Note: the PDK is modified. The flow below ran on ASAP7 with modified .lib files, in which the cells' delays, pin capacitances and power were randomly rescaled. The results are therefore not those of the original ASAP7. The other PDK files (.lef, .gds, wire RC) are unchanged.

===== src/rtl/fetch_pkg.sv =====
`default_nettype none
// ============================================================================
// fetch_pkg : shared widths, PC step and FIFO entry type for the fetch unit
// Rev 1.0
// ============================================================================
package fetch_pkg;

  localparam int XLEN    = 32;
  localparam int INSTR_W = 32;

  localparam logic [XLEN-1:0] c_pc_inc = 32'd4;

  typedef struct packed {
    logic [INSTR_W-1:0] instr;
    logic [XLEN-1:0]    pc;
  } fetch_entry_t;

endpackage
`default_nettype wire


===== src/rtl/fetch_buffer.sv =====
`default_nettype none
// ============================================================================
// fetch_buffer : DEPTH-entry FIFO of {instr, pc} with synchronous flush
// Rev 1.0
// ============================================================================
module fetch_buffer
  import fetch_pkg::*;
#(
  parameter int DEPTH = 4
) (
  input  logic                     clk,
  input  logic                     rst,
  input  logic                     flush,
  input  logic                     push,
  input  fetch_entry_t             push_data,
  input  logic                     pop,
  output fetch_entry_t             head,
  output logic                     empty,
  output logic [$clog2(DEPTH):0]   count
);

  localparam int AW = $clog2(DEPTH);

  fetch_entry_t     r_mem [DEPTH];
  logic [AW-1:0]    r_wr;
  logic [AW-1:0]    r_rd;
  logic [AW:0]      r_count;

  logic             w_pop;
  logic             w_push;

  // Pop is ignored when empty; push at full is legal only alongside a pop.
  assign w_pop  = pop && (r_count != '0);
  assign w_push = push && ((r_count != (AW+1)'(DEPTH)) || w_pop);

  always_ff @(posedge clk) begin
    if (rst || flush) begin
      r_wr    <= '0;
      r_rd    <= '0;
      r_count <= '0;
    end else begin
      if (w_push) r_wr <= r_wr + AW'(1);
      if (w_pop)  r_rd <= r_rd + AW'(1);
      r_count <= r_count + (AW+1)'(w_push) - (AW+1)'(w_pop);
    end
  end

  always_ff @(posedge clk) begin
    if (w_push) r_mem[r_wr] <= push_data;
  end

  assign head  = r_mem[r_rd];
  assign empty = (r_count == '0);
  assign count = r_count;

endmodule
`default_nettype wire


===== src/rtl/instr_fetch.sv =====
`default_nettype none
// ============================================================================
// instr_fetch : credit-based instruction fetch with redirect and FIFO buffer
// Rev 1.0
// ============================================================================
module instr_fetch
  import fetch_pkg::*;
#(
  parameter logic [XLEN-1:0] RESET_PC = 32'h0000_0000,
  parameter int              DEPTH    = 4
) (
  input  logic                clk,
  input  logic                rst,
  output logic                imem_req,
  output logic [XLEN-1:0]     imem_addr,
  input  logic [INSTR_W-1:0]  imem_rdata,
  input  logic                redirect,
  input  logic [XLEN-1:0]     redirect_pc,
  output logic                if_valid,
  input  logic                if_ready,
  output logic [INSTR_W-1:0]  if_instr,
  output logic [XLEN-1:0]     if_pc
);

  localparam int CW = $clog2(DEPTH) + 1;

  logic [XLEN-1:0]  r_pc;
  logic             r_inflight;
  logic [XLEN-1:0]  r_inflight_pc;

  logic             w_req;
  logic             w_push;
  logic             w_pop;
  logic             w_empty;
  logic [CW-1:0]    w_count;
  logic [CW:0]      w_used;
  fetch_entry_t     w_push_data;
  fetch_entry_t     w_head;
  logic             w_unused_lsbs;

  // Credits count buffered plus in-flight words, so a response always has a slot.
  assign w_used   = {1'b0, w_count} + (CW+1)'(r_inflight);
  assign w_req    = !rst && !redirect && (w_used < (CW+1)'(DEPTH));
  assign w_push   = r_inflight && !redirect;
  assign w_pop    = if_valid && if_ready;

  assign w_push_data.instr = imem_rdata;
  assign w_push_data.pc    = r_inflight_pc;

  assign w_unused_lsbs = ^redirect_pc[1:0];

  always_ff @(posedge clk) begin
    if (rst) begin
      r_pc          <= RESET_PC;
      r_inflight    <= 1'b0;
      r_inflight_pc <= '0;
    end else if (redirect) begin
      r_pc       <= {redirect_pc[XLEN-1:2], 2'b00};
      r_inflight <= 1'b0;
    end else begin
      r_inflight <= w_req;
      if (w_req) begin
        r_pc          <= r_pc + c_pc_inc;
        r_inflight_pc <= r_pc;
      end
    end
  end

  fetch_buffer #(
    .DEPTH (DEPTH)
  ) u_buf (
    .clk       (clk),
    .rst       (rst),
    .flush     (redirect),
    .push      (w_push),
    .push_data (w_push_data),
    .pop       (w_pop),
    .head      (w_head),
    .empty     (w_empty),
    .count     (w_count)
  );

  assign imem_req  = w_req;
  assign imem_addr = r_pc;
  assign if_valid  = !w_empty && !rst;
  assign if_instr  = w_head.instr;
  assign if_pc     = w_head.pc;

endmodule
`default_nettype wire


===== config.mk =====
export PLATFORM = asap7
export DESIGN_NAME = instr_fetch
export DESIGN_NICKNAME = d
export VERILOG_FILES = /design/src/rtl/fetch_pkg.sv /design/src/rtl/fetch_buffer.sv /design/src/rtl/instr_fetch.sv
export SDC_FILE = /design/constraint.sdc
export NUM_CORES = 1
export LEC_CHECK = 0
export BC_NLDM_LIB_FILES = /design/modified/asap7sc7p5t_AO_RVT_FF_nldm_211120.lib /design/modified/asap7sc7p5t_INVBUF_RVT_FF_nldm_220122.lib /design/modified/asap7sc7p5t_OA_RVT_FF_nldm_211120.lib /design/modified/asap7sc7p5t_SIMPLE_RVT_FF_nldm_211120.lib /design/modified/asap7sc7p5t_SEQ_RVT_FF_nldm_220123.lib
export BUFFER_PORTS_ARGS = -buffer_cell BUFx2_ASAP7_75t_R
export CELL_PAD_IN_SITES_DETAIL_PLACEMENT = 0
export CELL_PAD_IN_SITES_GLOBAL_PLACEMENT = 1
export CORE_MARGIN = 1
export CORE_UTILIZATION = 47
export CORNER = BC
export CTS_CLUSTER_DIAMETER = 25
export DETAILED_ROUTE_END_ITERATION = 8
export PLACE_DENSITY_LB_ADDON = 0.1
export SYNTH_ARGS = -nofsm -noshare
export SYNTH_HDL_FRONTEND = slang
export SYNTH_SLANG_ARGS = --single-unit

===== constraint.sdc =====
# times in ps, capacitances in fF
create_clock -name clk -period 240 [get_ports clk]
set_clock_uncertainty 10 [all_clocks]
set_input_delay 12 -clock clk [delete_from_list [all_inputs] [get_ports clk]]
set_output_delay 12 -clock clk [all_outputs]
set_load 10 [all_outputs]

===== asap7_excerpts/config.mk =====
# From asap7/config.mk (excerpt)
# The design's config.mk overrides what is set with ?=.
export DONT_USE_CELLS          = *x1p*_ASAP7* *xp*_ASAP7*
export DONT_USE_CELLS          += SDF* ICG*
export MIN_ROUTING_LAYER       ?= M2
export MIN_CLK_ROUTING_LAYER   ?= M4
export MAX_ROUTING_LAYER       ?= M7

===== asap7_excerpts/tech.lef =====
# From asap7/lef/asap7_tech_1x_201209.lef (excerpt)
LAYER M1
  TYPE ROUTING ;
  DIRECTION VERTICAL ;
  PITCH 0.036 ;
  WIDTH 0.018 ;
END M1
LAYER M2
  TYPE ROUTING ;
  DIRECTION HORIZONTAL ;
  WIDTH 0.018 ;
  PITCH 0.045 0.036 ;
END M2
LAYER M3
  TYPE ROUTING ;
  DIRECTION VERTICAL ;
  PITCH 0.036 ;
  WIDTH 0.018 ;
END M3
LAYER M4
  TYPE ROUTING ;
  DIRECTION HORIZONTAL ;
  PITCH 0.048 ;
  WIDTH 0.024 ;
END M4
LAYER M5
  TYPE ROUTING ;
  DIRECTION VERTICAL ;
  PITCH 0.048 ;
  WIDTH 0.024 ;
END M5
LAYER M6
  TYPE ROUTING ;
  DIRECTION HORIZONTAL ;
  PITCH 0.064 ;
  WIDTH 0.032 ;
END M6
LAYER M7
  TYPE ROUTING ;
  DIRECTION VERTICAL ;
  PITCH 0.064 ;
  WIDTH 0.032 ;
  TYPE ROUTING ;
  DIRECTION VERTICAL ;
END M7
# From asap7/lef/asap7sc7p5t_28_R_1x_220121a.lef (excerpt)
SITE asap7sc7p5t
  CLASS CORE ;
  SIZE 0.054 BY 0.270 ;
END asap7sc7p5t

===== asap7_excerpts/setRC.tcl =====
# From asap7/setRC.tcl (excerpt)
# kohm/um and fF/um, for estimates until the routed wires are extracted.
set_layer_rc -layer M2 -resistance 4.62311E-02 -capacitance 1.84542E-01
set_layer_rc -layer M3 -resistance 3.63251E-02 -capacitance 1.53955E-01
set_layer_rc -layer M4 -resistance 2.03083E-02 -capacitance 1.89434E-01
set_layer_rc -layer M5 -resistance 1.93005E-02 -capacitance 1.71593E-01
set_layer_rc -layer M6 -resistance 1.18619E-02 -capacitance 1.76146E-01
set_layer_rc -layer M7 -resistance 1.25311E-02 -capacitance 1.47030E-01
set_wire_rc -signal -resistance 3.23151E-02 -capacitance 1.73323E-01
set_wire_rc -clock -resistance 5.13971E-02 -capacitance 1.44549E-01

===== asap7_excerpts/modified/cells.lib =====
/* Modified .lib (not the original ASAP7 values) */
/* An excerpt, not the whole library; the values are the modified ones that the flow read. It holds,
   for a selection of cell families, the type with the most total area after synthesis of run 1.
   Some cells of the worst setup path after synthesis of run 1 are included. Delay tables are given
   for some arcs of that path, cut to the rows and columns near its slews and loads. Where several
   tables fit an arc's edges, the slowest sets its delay; tables that set no delay on this path are
   left out. The other tables are samples, cut to their first index points. Units and nominal
   conditions, the same in each file, are given once. Everything else is left out. */
/* /design/modified/asap7sc7p5t_AO_RVT_FF_nldm_211120.lib (modified) */
library (asap7sc7p5t_AO_RVT_FF_nldm_211120) {
  delay_model : table_lookup;
  capacitive_load_unit (1,ff);
  leakage_power_unit : "1pW";
  time_unit : "1ps";
  voltage_unit : "1V";
  nom_voltage : 0.77;
  lu_table_template (delay_template_7x7_x1) {
    variable_1 : input_net_transition;
    variable_2 : total_output_net_capacitance;
  }
  power_lut_template (power_template_7x7_x1) {
    variable_1 : input_transition_time;
    variable_2 : total_output_net_capacitance;
  }
  cell (AO21x1_ASAP7_75t_R) {
    area : 0.08748;
    leakage_power () {
      value : 86.1159;
    }
    pin (Y) {
      direction : output;
      function : "(A1 * A2) + (B)";
      max_capacitance : 46.08;
      timing () {
        related_pin : "A1";
        timing_sense : positive_unate;
        timing_type : combinational;
        cell_rise (delay_template_7x7_x1) {
          index_1 ("5, 10, 20");
          index_2 ("0.72, 1.44, 2.88");
          values ( \
            "11.9363, 14.1383, 18.0824", \
            "12.7862, 14.9918, 18.9307", \
            "14.1934, 16.4394, 20.4201" \
          );
        }
      }
      internal_power () {
        related_pin : "B";
        when : "(!A1 * !A2)";
        rise_power (power_template_7x7_x1) {
          index_1 ("5, 10, 20");
          index_2 ("0.72, 1.44");
          values ( \
            "0.102142, 0.106947", \
            "0.0972372, 0.101191", \
            "0.0943656, 0.0979498" \
          );
        }
      }
    }
    pin (A1) {
      direction : input;
      capacitance : 0.626208;
    }
    pin (A2) {
      direction : input;
      capacitance : 0.640515;
    }
    pin (B) {
      direction : input;
      capacitance : 0.640808;
    }
  }
}
/* /design/modified/asap7sc7p5t_INVBUF_RVT_FF_nldm_220122.lib (modified) */
library (asap7sc7p5t_INVBUF_RVT_FF_nldm_211120) {
  lu_table_template (delay_template_7x7_x1) {
    variable_1 : input_net_transition;
    variable_2 : total_output_net_capacitance;
  }
  cell (BUFx2_ASAP7_75t_R) {
    area : 0.0729;
    leakage_power () {
      value : 113.072;
    }
    pin (Y) {
      direction : output;
      function : "A";
      max_capacitance : 92.16;
    }
    pin (A) {
      direction : input;
      capacitance : 0.582812;
    }
  }
  cell (BUFx3_ASAP7_75t_R) {
    area : 0.08748;
    pin (Y) {
      direction : output;
      function : "A";
      max_capacitance : 92.16;
      timing () {
        related_pin : "A";
        timing_sense : positive_unate;
        timing_type : combinational;
        cell_rise (delay_template_7x7_x1) {
          index_1 ("5, 10");
          index_2 ("2.88, 5.76, 11.52");
          values ( \
            "9.15678, 11.1563, 14.8234", \
            "10.1965, 12.1884, 15.8503" \
          );
        }
      }
    }
    pin (A) {
      direction : input;
      capacitance : 0.700448;
    }
  }
  cell (INVx1_ASAP7_75t_R) {
    area : 0.04374;
    leakage_power () {
      value : 26.093;
    }
    pin (Y) {
      direction : output;
      function : "!A";
      max_capacitance : 46.08;
      timing () {
        related_pin : "A";
        timing_sense : negative_unate;
        timing_type : combinational;
        cell_rise (delay_template_7x7_x1) {
          index_1 ("5, 10");
          index_2 ("0.72, 1.44");
          values ( \
            "5.40546, 7.46082", \
            "6.94372, 9.21103" \
          );
        }
      }
    }
    pin (A) {
      direction : input;
      capacitance : 0.74525;
    }
  }
}
/* /design/modified/asap7sc7p5t_OA_RVT_FF_nldm_211120.lib (modified) */
library (asap7sc7p5t_OA_RVT_FF_nldm_211120) {
  lu_table_template (delay_template_7x7_x1) {
    variable_1 : input_net_transition;
    variable_2 : total_output_net_capacitance;
  }
  cell (OA211x2_ASAP7_75t_R) {
    area : 0.11664;
    leakage_power () {
      value : 91.1921;
    }
    pin (Y) {
      direction : output;
      function : "(A1 * B * C) + (A2 * B * C)";
      max_capacitance : 92.16;
      timing () {
        related_pin : "A2";
        timing_sense : positive_unate;
        timing_type : combinational;
        cell_rise (delay_template_7x7_x1) {
          index_1 ("10, 20, 40");
          index_2 ("1.44, 2.88");
          values ( \
            "15.0847, 17.2303", \
            "17.209, 19.34", \
            "20.3339, 22.5187" \
          );
        }
      }
    }
    pin (A1) {
      direction : input;
      capacitance : 0.449168;
    }
    pin (A2) {
      direction : input;
      capacitance : 0.473448;
    }
    pin (B) {
      direction : input;
      capacitance : 0.362724;
    }
    pin (C) {
      direction : input;
      capacitance : 0.371227;
    }
  }
}
/* /design/modified/asap7sc7p5t_SIMPLE_RVT_FF_nldm_211120.lib (modified) */
library (asap7sc7p5t_SIMPLE_RVT_FF_nldm_250407) {
  lu_table_template (delay_template_7x7) {
    variable_1 : input_net_transition;
    variable_2 : total_output_net_capacitance;
  }
  power_lut_template (power_template_7x7) {
    variable_1 : input_transition_time;
    variable_2 : total_output_net_capacitance;
  }
  cell (AND2x2_ASAP7_75t_R) {
    area : 0.08748;
    cell_leakage_power : 134.343;
    leakage_power () {
      value : 134.343;
    }
    pin (Y) {
      direction : output;
      function : "(A * B)";
      max_capacitance : 92.16;
      timing () {
        related_pin : "B";
        timing_sense : positive_unate;
        timing_type : combinational;
        cell_rise (delay_template_7x7) {
          index_1 ("5, 10, 20");
          index_2 ("1.44, 2.88");
          values ( \
            "16.0079, 18.7704", \
            "17.6081, 20.3587", \
            "20.5414, 23.2905" \
          );
        }
      }
    }
    pin (A) {
      direction : input;
      capacitance : 0.486353;
    }
    pin (B) {
      direction : input;
      capacitance : 0.496229;
    }
  }
  cell (FAx1_ASAP7_75t_R) {
    area : 0.20412;
    cell_leakage_power : 135.25;
    leakage_power () {
      value : 135.25;
    }
    pin (CON) {
      direction : output;
      function : "(!A * !B) + (!A * !CI) + (!B * !CI)";
      max_capacitance : 46.08;
      timing () {
        related_pin : "CI";
        timing_sense : negative_unate;
        timing_type : combinational;
        when : "(!A * B)";
        cell_rise (delay_template_7x7) {
          index_1 ("10, 20, 40");
          index_2 ("0.72, 1.44");
          values ( \
            "14.4532, 18.2433", \
            "17.4424, 21.2155", \
            "22.3465, 26.9346" \
          );
        }
      }
    }
    pin (SN) {
      direction : output;
      function : "(A * B * !CI) + (A * !B * CI) + (!A * B * CI) + (!A * !B * !CI)";
      max_capacitance : 46.08;
    }
    pin (A) {
      direction : input;
      capacitance : 2.53367;
    }
    pin (B) {
      direction : input;
      capacitance : 2.78006;
    }
    pin (CI) {
      direction : input;
      capacitance : 2.0476;
    }
  }
  cell (NAND2x1_ASAP7_75t_R) {
    area : 0.08748;
    cell_leakage_power : 75.2135;
    leakage_power () {
      value : 75.2135;
    }
    pin (Y) {
      direction : output;
      function : "(!A) + (!B)";
      max_capacitance : 46.08;
      timing () {
        related_pin : "A";
        timing_sense : negative_unate;
        timing_type : combinational;
        cell_rise (delay_template_7x7) {
          index_1 ("10, 20, 40, 80");
          index_2 ("2.88, 5.76");
          values ( \
            "9.80915, 14.7205", \
            "12.009, 16.9292", \
            "15.923, 21.4336", \
            "21.5405, 28.7464" \
          );
        }
      }
      internal_power () {
        related_pin : "B";
        rise_power (power_template_7x7) {
          index_1 ("5, 10");
          index_2 ("0.72, 1.44, 2.88");
          values ( \
            "0.222733, 0.243519, 0.262538", \
            "0.203146, 0.22118, 0.242156" \
          );
        }
      }
    }
    pin (A) {
      direction : input;
      capacitance : 1.1653;
    }
    pin (B) {
      direction : input;
      capacitance : 1.16699;
    }
  }
  cell (NOR2x1_ASAP7_75t_R) {
    area : 0.08748;
    cell_leakage_power : 40.8269;
    leakage_power () {
      value : 40.8269;
    }
    pin (Y) {
      direction : output;
      function : "(!A * !B)";
      max_capacitance : 46.08;
      timing () {
        related_pin : "A";
        timing_sense : negative_unate;
        timing_type : combinational;
        cell_rise (delay_template_7x7) {
          index_1 ("5, 10");
          index_2 ("0.72, 1.44, 2.88");
          values ( \
            "8.10003, 10.3552, 14.766", \
            "9.55497, 11.8821, 16.315" \
          );
        }
      }
    }
    pin (A) {
      direction : input;
      capacitance : 1.01318;
    }
    pin (B) {
      direction : input;
      capacitance : 1.0269;
    }
  }
  cell (OR3x1_ASAP7_75t_R) {
    area : 0.08748;
    cell_leakage_power : 61.8857;
    leakage_power () {
      value : 61.8857;
    }
    pin (Y) {
      direction : output;
      function : "(A) + (B) + (C)";
      max_capacitance : 46.08;
      timing () {
        related_pin : "A";
        timing_sense : positive_unate;
        timing_type : combinational;
        cell_rise (delay_template_7x7) {
          index_1 ("5, 10, 20");
          index_2 ("0.72, 1.44, 2.88");
          values ( \
            "9.3864, 11.3421, 15.0079", \
            "10.7087, 12.6669, 16.3396", \
            "12.5148, 14.5012, 18.2242" \
          );
        }
      }
    }
    pin (A) {
      direction : input;
      capacitance : 0.555641;
    }
    pin (B) {
      direction : input;
      capacitance : 0.521209;
    }
    pin (C) {
      direction : input;
      capacitance : 0.549328;
    }
  }
  cell (TIELOx1_ASAP7_75t_R) {
    area : 0.04374;
    cell_leakage_power : 2.06384;
    leakage_power () {
      value : 2.06384;
    }
    pin (L) {
      direction : output;
      function : "0";
    }
  }
  cell (XNOR2x2_ASAP7_75t_R) {
    area : 0.16038;
    cell_leakage_power : 196.044;
    leakage_power () {
      value : 196.044;
    }
    pin (Y) {
      direction : output;
      function : "(A * B) + (!A * !B)";
      max_capacitance : 92.16;
      timing () {
        related_pin : "B";
        timing_sense : non_unate;
        timing_type : combinational;
        cell_rise (delay_template_7x7) {
          index_1 ("5, 10");
          index_2 ("1.44, 2.88, 5.76");
          values ( \
            "20.2804, 22.5535, 26.6155", \
            "21.748, 24.0141, 28.081" \
          );
        }
      }
    }
    pin (A) {
      direction : input;
      capacitance : 1.33116;
    }
    pin (B) {
      direction : input;
      capacitance : 1.24764;
    }
  }
}
/* /design/modified/asap7sc7p5t_SEQ_RVT_FF_nldm_220123.lib (modified) */
library (asap7sc7p5t_SEQ_RVT_FF_nldm_220123) {
  lu_table_template (delay_template_7x7) {
    variable_1 : input_net_transition;
    variable_2 : total_output_net_capacitance;
  }
  power_lut_template (passive_power_template_7x1) {
    variable_1 : input_transition_time;
  }
  cell (DFFHQNx1_ASAP7_75t_R) {
    area : 0.2916;
    leakage_power () {
      value : 204.949;
    }
    pin (QN) {
      direction : output;
      function : "IQN";
      max_capacitance : 46.08;
      timing () {
        related_pin : "CLK";
        timing_sense : non_unate;
        timing_type : rising_edge;
        cell_fall (delay_template_7x7) {
          index_1 ("5, 10");
          index_2 ("2.88, 5.76, 11.52");
          values ( \
            "39.4872, 47.9042, 61.9429", \
            "40.9402, 49.3563, 63.3811" \
          );
        }
      }
    }
    pin (CLK) {
      direction : input;
      capacitance : 0.52201;
      internal_power () {
        when : "(!D * !QN)";
        fall_power (passive_power_template_7x1) {
          index_1 ("5, 10");
          values ( \
            "0.401466, 0.398225" \
          );
        }
      }
    }
    pin (D) {
      direction : input;
      capacitance : 0.62135;
    }
    ff (IQN,IQNN) {
      clocked_on : "CLK";
      next_state : "!D";
    }
  }
}

# results with the modified .lib
# Cells and area after synthesis of run 1, for the excerpt's cell types
[synth_cell_usage]
columns = ["cell", "n", "total_area_um2"]
rows = [
  ["DFFHQNx1", 318, 92.729],
  ["AO21x1", 269, 23.532],
  ["NAND2x1", 147, 12.860],
  ["AND2x2", 146, 12.772],
  ["NOR2x1", 146, 12.772],
  ["OA211x2", 89, 10.381],
  ["BUFx2", 121, 8.821],
  ["INVx1", 164, 7.173],
  ["BUFx3", 21, 1.837],
  ["XNOR2x2", 6, 0.962],
  ["OR3x1", 10, 0.875],
  ["FAx1", 1, 0.204],
  ["TIELOx1", 1, 0.044],
  ["types not in the excerpt (30)", 267, 31.114],
  ["total", 1706, 216.076],
]

# Slew, load and delay along the worst setup path after synthesis of run 1
# No wires, ideal clock.
[synth_launch]
kind = "register to register"
launch_clock_arrival_ps = 0.0
[synth_arcs]
columns = ["cell", "arc", "edge_in_out", "input_transition_ps", "fanout", "load_fF", "arc_delay_ps"]
rows = [
  ["DFFHQNx1", "CLK->QN", "rise->fall", 0.0, 4, 3.49, 39.8],
  ["NAND2x1", "A->Y", "fall->rise", 26.2, 4, 3.16, 13.7],
  ["OA211x2", "A2->Y", "rise->rise", 17.4, 1, 0.70, 15.6],
  ["BUFx3", "A->Y", "rise->rise", 6.0, 5, 4.70, 10.6],
  ["XNOR2x2", "B->Y", "rise->rise", 8.7, 2, 1.61, 21.6],
  ["NAND2x1", "A->Y", "rise->fall", 9.7, 2, 2.40, 6.5],
  ["FAx1", "CI->CON", "fall->rise", 12.2, 1, 1.25, 17.9],
  ["XNOR2x2", "B->Y", "rise->fall", 30.8, 1, 1.13, 28.5],
  ["XNOR2x2", "B->Y", "fall->rise", 8.0, 1, 0.50, 19.7],
  ["AND2x2", "B->Y", "rise->rise", 6.5, 1, 0.62, 14.9],
]
[synth_path_end]
arrival_time_ps = 188.9
required_ps = 215.6
path_slack_ps = 26.7

# results with the modified .lib
==> flow_summary.toml, run 1 <==
[cts]
clk_latency_ps = 47
path_clk_slew_ps = 11
cts_max_level = 1
cts_tree = "done"
cts_resized = 0
cts_max_path_buffers = 3
clock-sinks = 318
cts-root-buf = "BUFx8"
cts_buffers = 18

[drt]
drt_iter0_markers = 300
vias = 15540
vias_per_cell = 6.829
drc = 0
avgRoutedWirePerCell_microns = 1.978
firstDrtPassIters = 4
ant_nets = 0
wl_microns = 4501

[power]
power.density_nw_per_um2 = 15370
cellLeakagePower_nw = 203.3
ir_drop_mv = 7.784

[floorplanning]
dieArea_sq_um = 549.5
initial_core_util = 0.4737
core_sq_um = 456.1
ios = 166
rows = 79
die_h_microns = 23.44
die_width_microns = 23.44

[synth]
synth_area_sq_um = 216.1
yosys.area.top_type = "DFFHQNx1"
synth_top_area_share = 0.4291
synth_cell_types = 43
ys_async_sr_fraction = 0
syn_avg_cell_area_sq_um = 0.1267
ys_ff_latch = 318
yosys_warnings = 1
netlist_top_cells_count = "DFFHQNx1 (318), AO21x1 (269), INVx1 (164)"
ys_top_cells_by_area = "DFFHQNx1 (43%), AO21x1 (11%), NAND2x1 (6.0%)"
synth_most_common_cell = "DFFHQNx1"
syn-instance-count = 1706
synth-main-ff-cell = "DFFHQNx1"
ys_seq_area_frac = 0.4291

[cells_and_area]
final_cells = 2275
final_nets = 2174
drive_gt1_frac = 0.4365
synthToLayoutAreaGrowth_pct = 18.48
diodes = 0

[critical_path]
cp-end-kind = "flip-flop"
slowest_stage = "OR5x1"
crit_chain = "OR5x1, NOR3x1, AND5x1, AOI21x1, BUFx2, AOI21x1, BUFx2"
startpoint_type = "flip-flop"
crit_cells = 7
cp_slowest_stage_delay_ps = 52
cp.required_ps = 266
path_max_fanout = 8
worst_path_dominant_cell_family = "simple AND/OR/NAND/NOR gates"
r2r_cells = 7
arrival_ps = 253
worst-path-buf-inv = 2
path_class = "reg2reg"
reg2reg_slack_ps = 14

[global_route]
grt_pass1_wl_microns = 7162
grtUsagem3 = 0.2026
grt_pass1_vias = 14510
gr-total-overflow = 0
grt_max_degree = 63
globalRoutem2Util = 0.2339
grtUsageTotal = 0.09680
busiest_layer = "M2"
grt_use_m4 = 0.01818

[sta]
min_period_over_period = 0.9425
tightest_slew_ps = 94.10
setup_violations = 0
slew_headroom = 0.7059
final_hold_viol_count = 0
clock.fmax_ghz = 4.421
slew_violations = 0
rsz0062_at_grt = "no"
setup_tns_ps = 0
period_minus_slack_ps = 226.2
timing.hold.ws_ps = 1.384

[run]
drv_cap = 0

[place]
dp.cells = 1929
hpwl_microns = 2849
place.gp.congestion = 0.5315
io_buffers = 159

[worst_hold_path]
holdPathStages = 6
hold_class = "in2reg"

[status]
status = "complete, no violations"
repair_timing:
action | in CTS | in global routing
hold endpoints to repair | 171 | 1
setup endpoints to repair | 0 | 3
hold buffers | 307 | 1
setup buffers | 0 | 6
final cells by class:
cell class / instances / area, sq um
Timing Repair Buffer: 526 / 39.79
Multi-Input combinational cell: 1071 / 104.4
Tie cell: 4 / 0.1750
Tap cell: 158 / 4.607
Inverter: 166 / 7.348
Sequential cell: 318 / 92.76
Clock inverter: 9 / 0.6707
Clock buffer: 23 / 6.284
Fill cell: 2486 / 200.1
cells in the final DEF, fill, tap and decap left out, types with 3 or more instances in the layout:
| master | synthesis | final |
|---|---|---|
| XNOR2x2 | 6 | 6 |
| OR2x2 | 3 | 3 |
| OR5x1 | 6 | 6 |
| AO32x1 | 15 | 15 |
| AO22x1 | 8 | 8 |
| DFFHQNx1 | 318 | 317 |
| OA21x2 | 93 | 93 |
| INVx1 | 164 | 164 |
| AND4x2 | 3 | 7 |
| AOI21x1 | 73 | 73 |
| OA211x2 | 89 | 89 |
| BUFx6f | 2 | 10 |
| INVx3 | 0 | 4 |
| OR3x1 | 10 | 10 |
| AND3x1 | 7 | 7 |
| NOR2x1 | 146 | 146 |
| OR3x2 | 4 | 4 |
| OR4x1 | 7 | 7 |
| AOI211x1 | 6 | 6 |
| NOR3x1 | 4 | 4 |
| BUFx3 | 21 | 49 |
| AO21x1 | 269 | 269 |
| INVx2 | 0 | 3 |
| TIELOx1 | 1 | 4 |
| NAND2x1 | 147 | 147 |
| BUFx16f | 0 | 17 |
| BUFx2 | 121 | 468 |
| AND4x1 | 8 | 4 |
| AND2x2 | 146 | 146 |
| BUFx8 | 0 | 3 |
| OA31x2 | 6 | 6 |
stage by stage:
stage	worst slack, ps	area, sq um	util	power, mW
5_1_grt	7.597	256.0	0.5613	4.064
3_3_place_gp	24.74	226.1	0.4957	2.422
2_1_floorplan	26.73	216.2	-	2.236
6_report	13.81	256.0	0.5613	3.936
4_1_cts	6.409	255.4	0.5600	3.965
3_5_place_dp	22.54	226.1	0.4957	2.427
per-layer routing:
metal / up-vias / part of all wire / wire, microns
M1: 6399 / - / -
M2: 8448 / 0.43 / 1919
M3: 593 / 0.49 / 2205
M6: 0 / 0 / 0
M4: 97 / 0.064 / 290
M7: - / 0 / 0
M5: 0 / 0.019 / 86
sequential cells by signal, summed over array words and instances (netlist names), named ones only:
name           cells
u_buf.r_mem      248
imem_addr         30
r_inflight_pc     30
u_buf.r_rd         2
u_buf.count        3
u_buf.r_wr         2
r_inflight         1
worst reg2reg max path: stages, from the launching register on:
cell and delay, ps:
DFFHQNx1 41, OR5x1 53, NOR3x1 37, AND5x1 41, AOI21x1 7, BUFx2 11, AOI21x1 7, BUFx2 10
worst paths after layout:
path                      startpoint            endpoint
setup / recovery        imem_addr[5]       imem_addr[25]
hold / removal       redirect_pc[21]       imem_addr[21]
setup reg to reg        imem_addr[5]       imem_addr[25]
hold reg to reg   u_buf.r_mem[2][13]  u_buf.r_mem[2][13]
cells by family after synthesis:
kind of cell | count (synthesis) | synth area share
AND/OR/NAND/NOR | 497 | 0.2070
adder cells (fa/ha/maj) | 1 | 0.0009447
other | 1 | 0.0002024
buffers and inverters | 316 | 0.08785
XOR/XNOR | 7 | 0.005263
flip-flops | 318 | 0.4291
AO/OA/AOI/OAI | 566 | 0.2696
power breakdown:
part / internal, mW / total [mW] / switching (mW)
logic: 0.456 / 1.11 / 0.652
clock network: 0.703 / 1.44 / 0.734
registers: 1.26 / 1.39 / 0.130
total: 2.42 / 3.94 / 1.51
Power figures use the tool's default switching activity.
==> run 2: changes to the inputs <==
--- a/config.mk
+++ b/config.mk
@@ -6,14 +6,15 @@
 export NUM_CORES = 1
 export LEC_CHECK = 0
 export BC_NLDM_LIB_FILES = /design/modified/asap7sc7p5t_AO_RVT_FF_nldm_211120.lib /design/modified/asap7sc7p5t_INVBUF_RVT_FF_nldm_220122.lib /design/modified/asap7sc7p5t_OA_RVT_FF_nldm_211120.lib /design/modified/asap7sc7p5t_SIMPLE_RVT_FF_nldm_211120.lib /design/modified/asap7sc7p5t_SEQ_RVT_FF_nldm_220123.lib
-export BUFFER_PORTS_ARGS = -buffer_cell BUFx2_ASAP7_75t_R
 export CELL_PAD_IN_SITES_DETAIL_PLACEMENT = 0
 export CELL_PAD_IN_SITES_GLOBAL_PLACEMENT = 1
+export CORE_ASPECT_RATIO = 0.7
 export CORE_MARGIN = 1
-export CORE_UTILIZATION = 47
+export CORE_UTILIZATION = 50
 export CORNER = BC
 export CTS_CLUSTER_DIAMETER = 25
 export DETAILED_ROUTE_END_ITERATION = 8
+export DONT_BUFFER_PORTS = 1
 export PLACE_DENSITY_LB_ADDON = 0.1
 export SYNTH_ARGS = -nofsm -noshare
 export SYNTH_HDL_FRONTEND = slang
# results with the modified .lib
==> flow_summary.toml, run 2 (synthesis results as in run 1) <==
[critical_path]
crit-reg2reg-capture = "imem_addr[2]"
cp-end-kind = "primary output"
path_max_fanout = 43
path_class = "reg2out"
rr_startpoint = "r_inflight"
r2r_cells = 9
startpoint_type = "flip-flop"
cp.required_ps = 218
reg2reg_slack_ps = 15
arrival_ps = 209

[sta]
slew_violations = 0
min_period_over_period = 0.9628
rsz0062_at_grt = "no"
timing.hold.ws_ps = 0.6357
final_hold_viol_count = 0
tightest_slew_ps = 98.45
period_minus_slack_ps = 231.1
clock.fmax_ghz = 4.327
setup_violations = 0
setup_tns_ps = 0
slew_headroom = 0.6924

[floorplanning]
ios = 166
initial_core_util = 0.5045
dieArea_sq_um = 520.6
die_width_microns = 26.85
die_h_microns = 19.39
rows = 64
core_sq_um = 428.3

[global_route]
grt_pass1_vias = 14570
grtUsageTotal = 0.1058
gr-total-overflow = 0
grt_pass1_wl_microns = 7372
grt_max_degree = 63

[drt]
routed-wl-m4_microns = 359
drt_iter0_markers = 286
vias = 15820
firstDrtPassIters = 5
ant_nets = 0
wl_microns = 4657
avgRoutedWirePerCell_microns = 2.100
dr_wl_m3_microns = 2142
vias_per_cell = 7.131
drc = 0
wl_m2_microns = 2007

[cells_and_area]
final_area_sq_um = 257.8
drive_gt1_frac = 0.4292
final_cells = 2218
mostFrequentLayoutCell = "BUFx2"
final_nets = 2153
synthToLayoutAreaGrowth_pct = 19.29
largest_reg_flops = 248
fillers = 2293
diodes = 0
regMostFlops = "u_buf.r_mem"
final_cell_mix = "BUFx2 (378), DFFHQNx1 (317), AO21x1 (269)"

[power]
ir_drop_mv = 5.846
cellLeakagePower_nw = 209.1
power.density_nw_per_um2 = 15410
p_sw_frac = 0.3824
clkPwrFrac = 0.331
pwr-share-comb = 0.318
internal_power_mw = 2.452
seqPwrFrac = 0.351
p_sw_mw = 1.519

[cts]
clk_latency_ps = 46
cts_buffers = 17
cts_resized = 0
cts_max_path_buffers = 3
path_clk_slew_ps = 13
clock-sinks = 318
cts_tree = "done"
cts_max_level = 1
cts-root-buf = "BUFx8"

[run]
drv_cap = 0

[place]
placed_cell_area_sq_um = 223.7
place.gp.congestion = 0.5476
hpwl_microns = 2839
io_buffers = 0
dp.cells = 1813

[worst_hold_path]
holdPathStages = 6
hp-start = "redirect_pc[30]"
worst_hold_path.endpoint = "imem_addr[30]"
hold_class = "in2reg"

[status]
status = "complete, no violations"
run 2: cell types whose count changed in the layout (fill, tap and decap cells not counted):
cell	change
CKINVDCx8	+1
INVx2	-2
INVx3	-4
BUFx4f	+2
INVx5	-2
BUFx2	-90
BUFx3	+6
BUFx6f	+64
BUFx16f	-3
CKINVDCx6p67	+1
run 2: power groups by stage:
stage	clock (mW)	sequential, mW	combinational (mW)
after floorplan	0	1.41	0.825
after global placement	0	1.42	1.09
after detailed placement	0	1.42	1.09
after CTS	1.33	1.40	1.26
after global routing	1.38	1.40	1.31
final	1.31	1.39	1.26
run 2: layer usage:
metal / part of all wire / track usage / vias to the layer above
M7: 0 / 0 / -
M2: 0.43 / 0.2674 / 8576
M1: - / - / 6351
M6: 0 / 0 / 0
M3: 0.46 / 0.2054 / 739
M5: 0.032 / 0.01875 / 0
M4: 0.077 / 0.02301 / 151
run 2: what timing repair did:
| item | CTS | global route |
|---|---|---|
| endpoints found under the setup margin | 0 | 8 |
| setup buffers | 0 | 3 |
| endpoints found under the hold margin | 208 | 10 |
| hold buffers | 368 | 9 |
run 2: how the worst max path moves through the flow:
stage	start	endpoint	slack (ps)	cells past startpoint
after detailed placement	u_buf.count[0]	u_buf.count[2]	24	8
final	flip-flop	if_instr[0]	9	6
after global placement	u_buf.count[0]	u_buf.count[2]	24	8
after global routing	r_inflight	imem_addr[2]	3	9
after CTS	flip-flop	if_instr[5]	14	5
after floorplan	u_buf.count[0]	u_buf.count[2]	27	9
run 2: area by class of cell:
| type | count | area, sq um | share of cell area |
|---|---|---|---|
| timing repair buffer | 506 | 43.08 | 0.1671 |
| sequential | 318 | 92.76 | 0.3599 |
| clock inverter | 3 | 0.7290 | 0.002828 |
| inverter | 166 | 7.348 | 0.02851 |
| tie | 4 | 0.1750 | 0.0006788 |
| clock buffer | 22 | 5.555 | 0.02155 |
| multi-input combinational | 1071 | 104.4 | 0.4049 |
| tap | 128 | 3.732 | 0.01448 |
run 2: stage by stage:
step / utilization / setup WS, ps / power (mW)
final: 0.6018 / 8.918 / 3.971
after global routing: 0.6018 / 3.363 / 4.095
after CTS: 0.5995 / 14.00 / 3.988
after detailed placement: 0.5222 / 23.69 / 2.516
after global placement: 0.5222 / 24.19 / 2.512
after floorplan: - / 26.73 / 2.236
run 2: critical path, stage by stage, from the launching register on:
cell and delay, ps:
DFFHQNx3 44, BUFx3 15, BUFx6f 15, NOR2x1 16, AO21x1 18, AO21x1 18
BUFx6f 12
==> run 3: changes to the inputs <==
--- a/config.mk
+++ b/config.mk
@@ -18,4 +18,6 @@
 export PLACE_DENSITY_LB_ADDON = 0.1
 export SYNTH_ARGS = -nofsm -noshare
 export SYNTH_HDL_FRONTEND = slang
+export SYNTH_HIERARCHICAL = 1
+export SYNTH_MINIMUM_KEEP_SIZE = 0
 export SYNTH_SLANG_ARGS = --single-unit
# results with the modified .lib
==> flow_summary.toml, run 3 <==
[cells_and_area]
drive_gt1_frac = 0.3713
final_cells = 2479
final_nets = 2375
final_cell_mix = "BUFx2 (378), INVx1 (331), DFFHQNx1 (325)"
fillers = 2432
final_area_sq_um = 269.7
regMostFlops = "u_buf/r_mem"
largest_reg_flops = 256
diodes = 0
seq_area_sq_um = 95.09
multi_input_area_sq_um = 104.4
mostFrequentLayoutCell = "BUFx2"
synthToLayoutAreaGrowth_pct = 18.43

[power]
ir_drop_mv = 5.530
internal_power_mw = 2.329
pwr-share-comb = 0.286
clkPwrFrac = 0.359
power_mw = 3.711
p_sw_mw = 1.382
p_sw_frac = 0.3724
power.density_nw_per_um2 = 13760
cellLeakagePower_nw = 215.1
seqPwrFrac = 0.355

[synth]
syn_avg_cell_area_sq_um = 0.1179
synth_most_common_cell = "INVx1"
ys_top_cells_by_area = "DFFHQNx1 (42%), AO21x1 (12%), INVx1 (6.4%)"
ys_seq_area_frac = 0.4174
yosys.area.top_type = "DFFHQNx1"
netlist_top_cells_count = "INVx1 (333), DFFHQNx1 (326), AO21x1 (317)"
synth_top_area_share = 0.4174
synth-main-ff-cell = "DFFHQNx1"
syn-instance-count = 1932
ys_ff_latch = 326
ys_async_sr_fraction = 0
synth_cell_types = 39
synth_area_sq_um = 227.7
yosys_warnings = 33

[critical_path]
cp.required_ps = 268
startpoint_type = "flip-flop"
path_max_fanout = 24
arrival_ps = 261
cp-end-kind = "flip-flop"
path_class = "reg2reg"

[place]
hpwl_microns = 3065
dp.cells = 2074
place.gp.congestion = 0.5654
placed_cell_area_sq_um = 236.1
io_buffers = 0

[drt]
ant_nets = 0
drc = 0
wl_microns = 5193
avgRoutedWirePerCell_microns = 2.095
vias = 17390
firstDrtPassIters = 4
vias_per_cell = 7.013
drt_iter0_markers = 445

[sta]
final_hold_viol_count = 0
slew_headroom = 0.6096
slew_violations = 0
period_minus_slack_ps = 232.3
rsz0062_at_grt = "no"
tightest_slew_ps = 124.9
setup_violations = 0
setup_tns_ps = 0
min_period_over_period = 0.9680
clock.fmax_ghz = 4.304
timing.hold.ws_ps = 1.867

[cts]
cts_tree = "done"
cts_max_level = 1
cts_buffers = 17
cts-root-buf = "BUFx8"
cts_max_path_buffers = 3
clk_latency_ps = 46
clock-sinks = 326
path_clk_slew_ps = 13

[floorplanning]
die_h_microns = 19.86
core_sq_um = 446.4
dieArea_sq_um = 546.2
initial_core_util = 0.5102
die_width_microns = 27.51
ios = 166
rows = 65

[worst_hold_path]
hold_class = "in2reg"

[global_route]
grt_pass1_wl_microns = 8091
grt_max_degree = 65
grtUsageTotal = 0.1132
gr-total-overflow = 0
grt_pass1_vias = 15920

[run]
drv_cap = 0

[status]
status = "complete, no violations"
-- run 3: changes by cell type after synthesis, sizes merged, moves of 6 or more --
| cell | change |
|---|---|
| AOI21 | -65 |
| NAND2 | -40 |
| AO21 | +133 |
| AND3 | +132 |
| AND2 | -72 |
| BUF | +18 |
| OA211 | +8 |
| AND4 | -8 |
| INV | +167 |
| OA21 | -64 |
| DFFHQN | +8 |
| OR2 | +7 |
| OA31 | -6 |
-- run 3: per-layer routing --
metal	track usage	wire length, microns	vias up
M5	0.01915	158	2
M6	0	3	0
M2	0.2822	2164	9291
M1	-	-	6962
M7	0	0	-
M4	0.02192	446	185
M3	0.2265	2421	945
-- run 3: layout make-up --
cell class,instances,share of cell area
clock buffers,25,0.02141
clock inverters,3,0.0008109
inverters,333,0.05411
multi-input cells,1104,0.3871
flip-flops and latches,326,0.3526
well taps,163,0.01762
tie cells,10,0.001622
repair buffers,515,0.1648
-- run 3: final timing paths --
path                         from                  to  slack [ps]  cells past startpoint
setup / recovery   u_buf/count[0]  u_buf/r_mem[2][37]           8                      8
hold / removal    redirect_pc[26]       imem_addr[26]           2                      6
setup reg to reg   u_buf/count[0]  u_buf/r_mem[2][37]           8                      8
hold reg to reg     u_buf/r_rd[0]           flip-flop          29                      2
-- run 3: repair_timing --
item                                   4_1_cts  5_1_grt
setup endpoints to repair                    0       42
endpoints found under the hold margin      168        3
resized for setup                            0        1
setup buffers                                0        3
hold buffers                               371        3
-- run 3: worst max-delay path, stage by stage (launching register included) --
cell      delay [ps]
DFFHQNx1          37
AND3x2            31
NOR2x2            12
AND2x4            18
OR2x6             18
OA211x2           28
BUFx3             21
AND3x1            21
AO21x2            17
-- run 3: cell families (layout without fill, tap and decap cells) --
| group | count (synthesis) | after routing | synth area share |
|---|---|---|---|
| AOI/OAI and AO/OA | 572 | 572 | 0.2468 |
| and+or+nand+nor | 523 | 523 | 0.2046 |
| buffers and inverters | 501 | 876 | 0.1245 |
| DFF | 326 | 326 | 0.4174 |
| xor gates and xnor gates | 9 | 9 | 0.006466 |
| other | 1 | 10 | 0.0001921 |
-- run 3: metrics by stage --
step,util,worst slack (ps)
3_3_place_gp,0.5290,11.09
2_1_floorplan,-,0.8913
4_1_cts,0.6030,6.235
6_report,0.6042,7.678
5_1_grt,0.6042,0.3725
3_5_place_dp,0.5290,8.921
-- run 3: power by group through the flow --
stage	Sequential, mW	Combinational (mW)	Clock, mW
finish	1.32	1.06	1.33
global route	1.32	1.10	1.39
CTS	1.32	1.06	1.34
detailed placement	1.35	0.915	0
global placement	1.35	0.912	0
floorplan	1.34	0.694	0
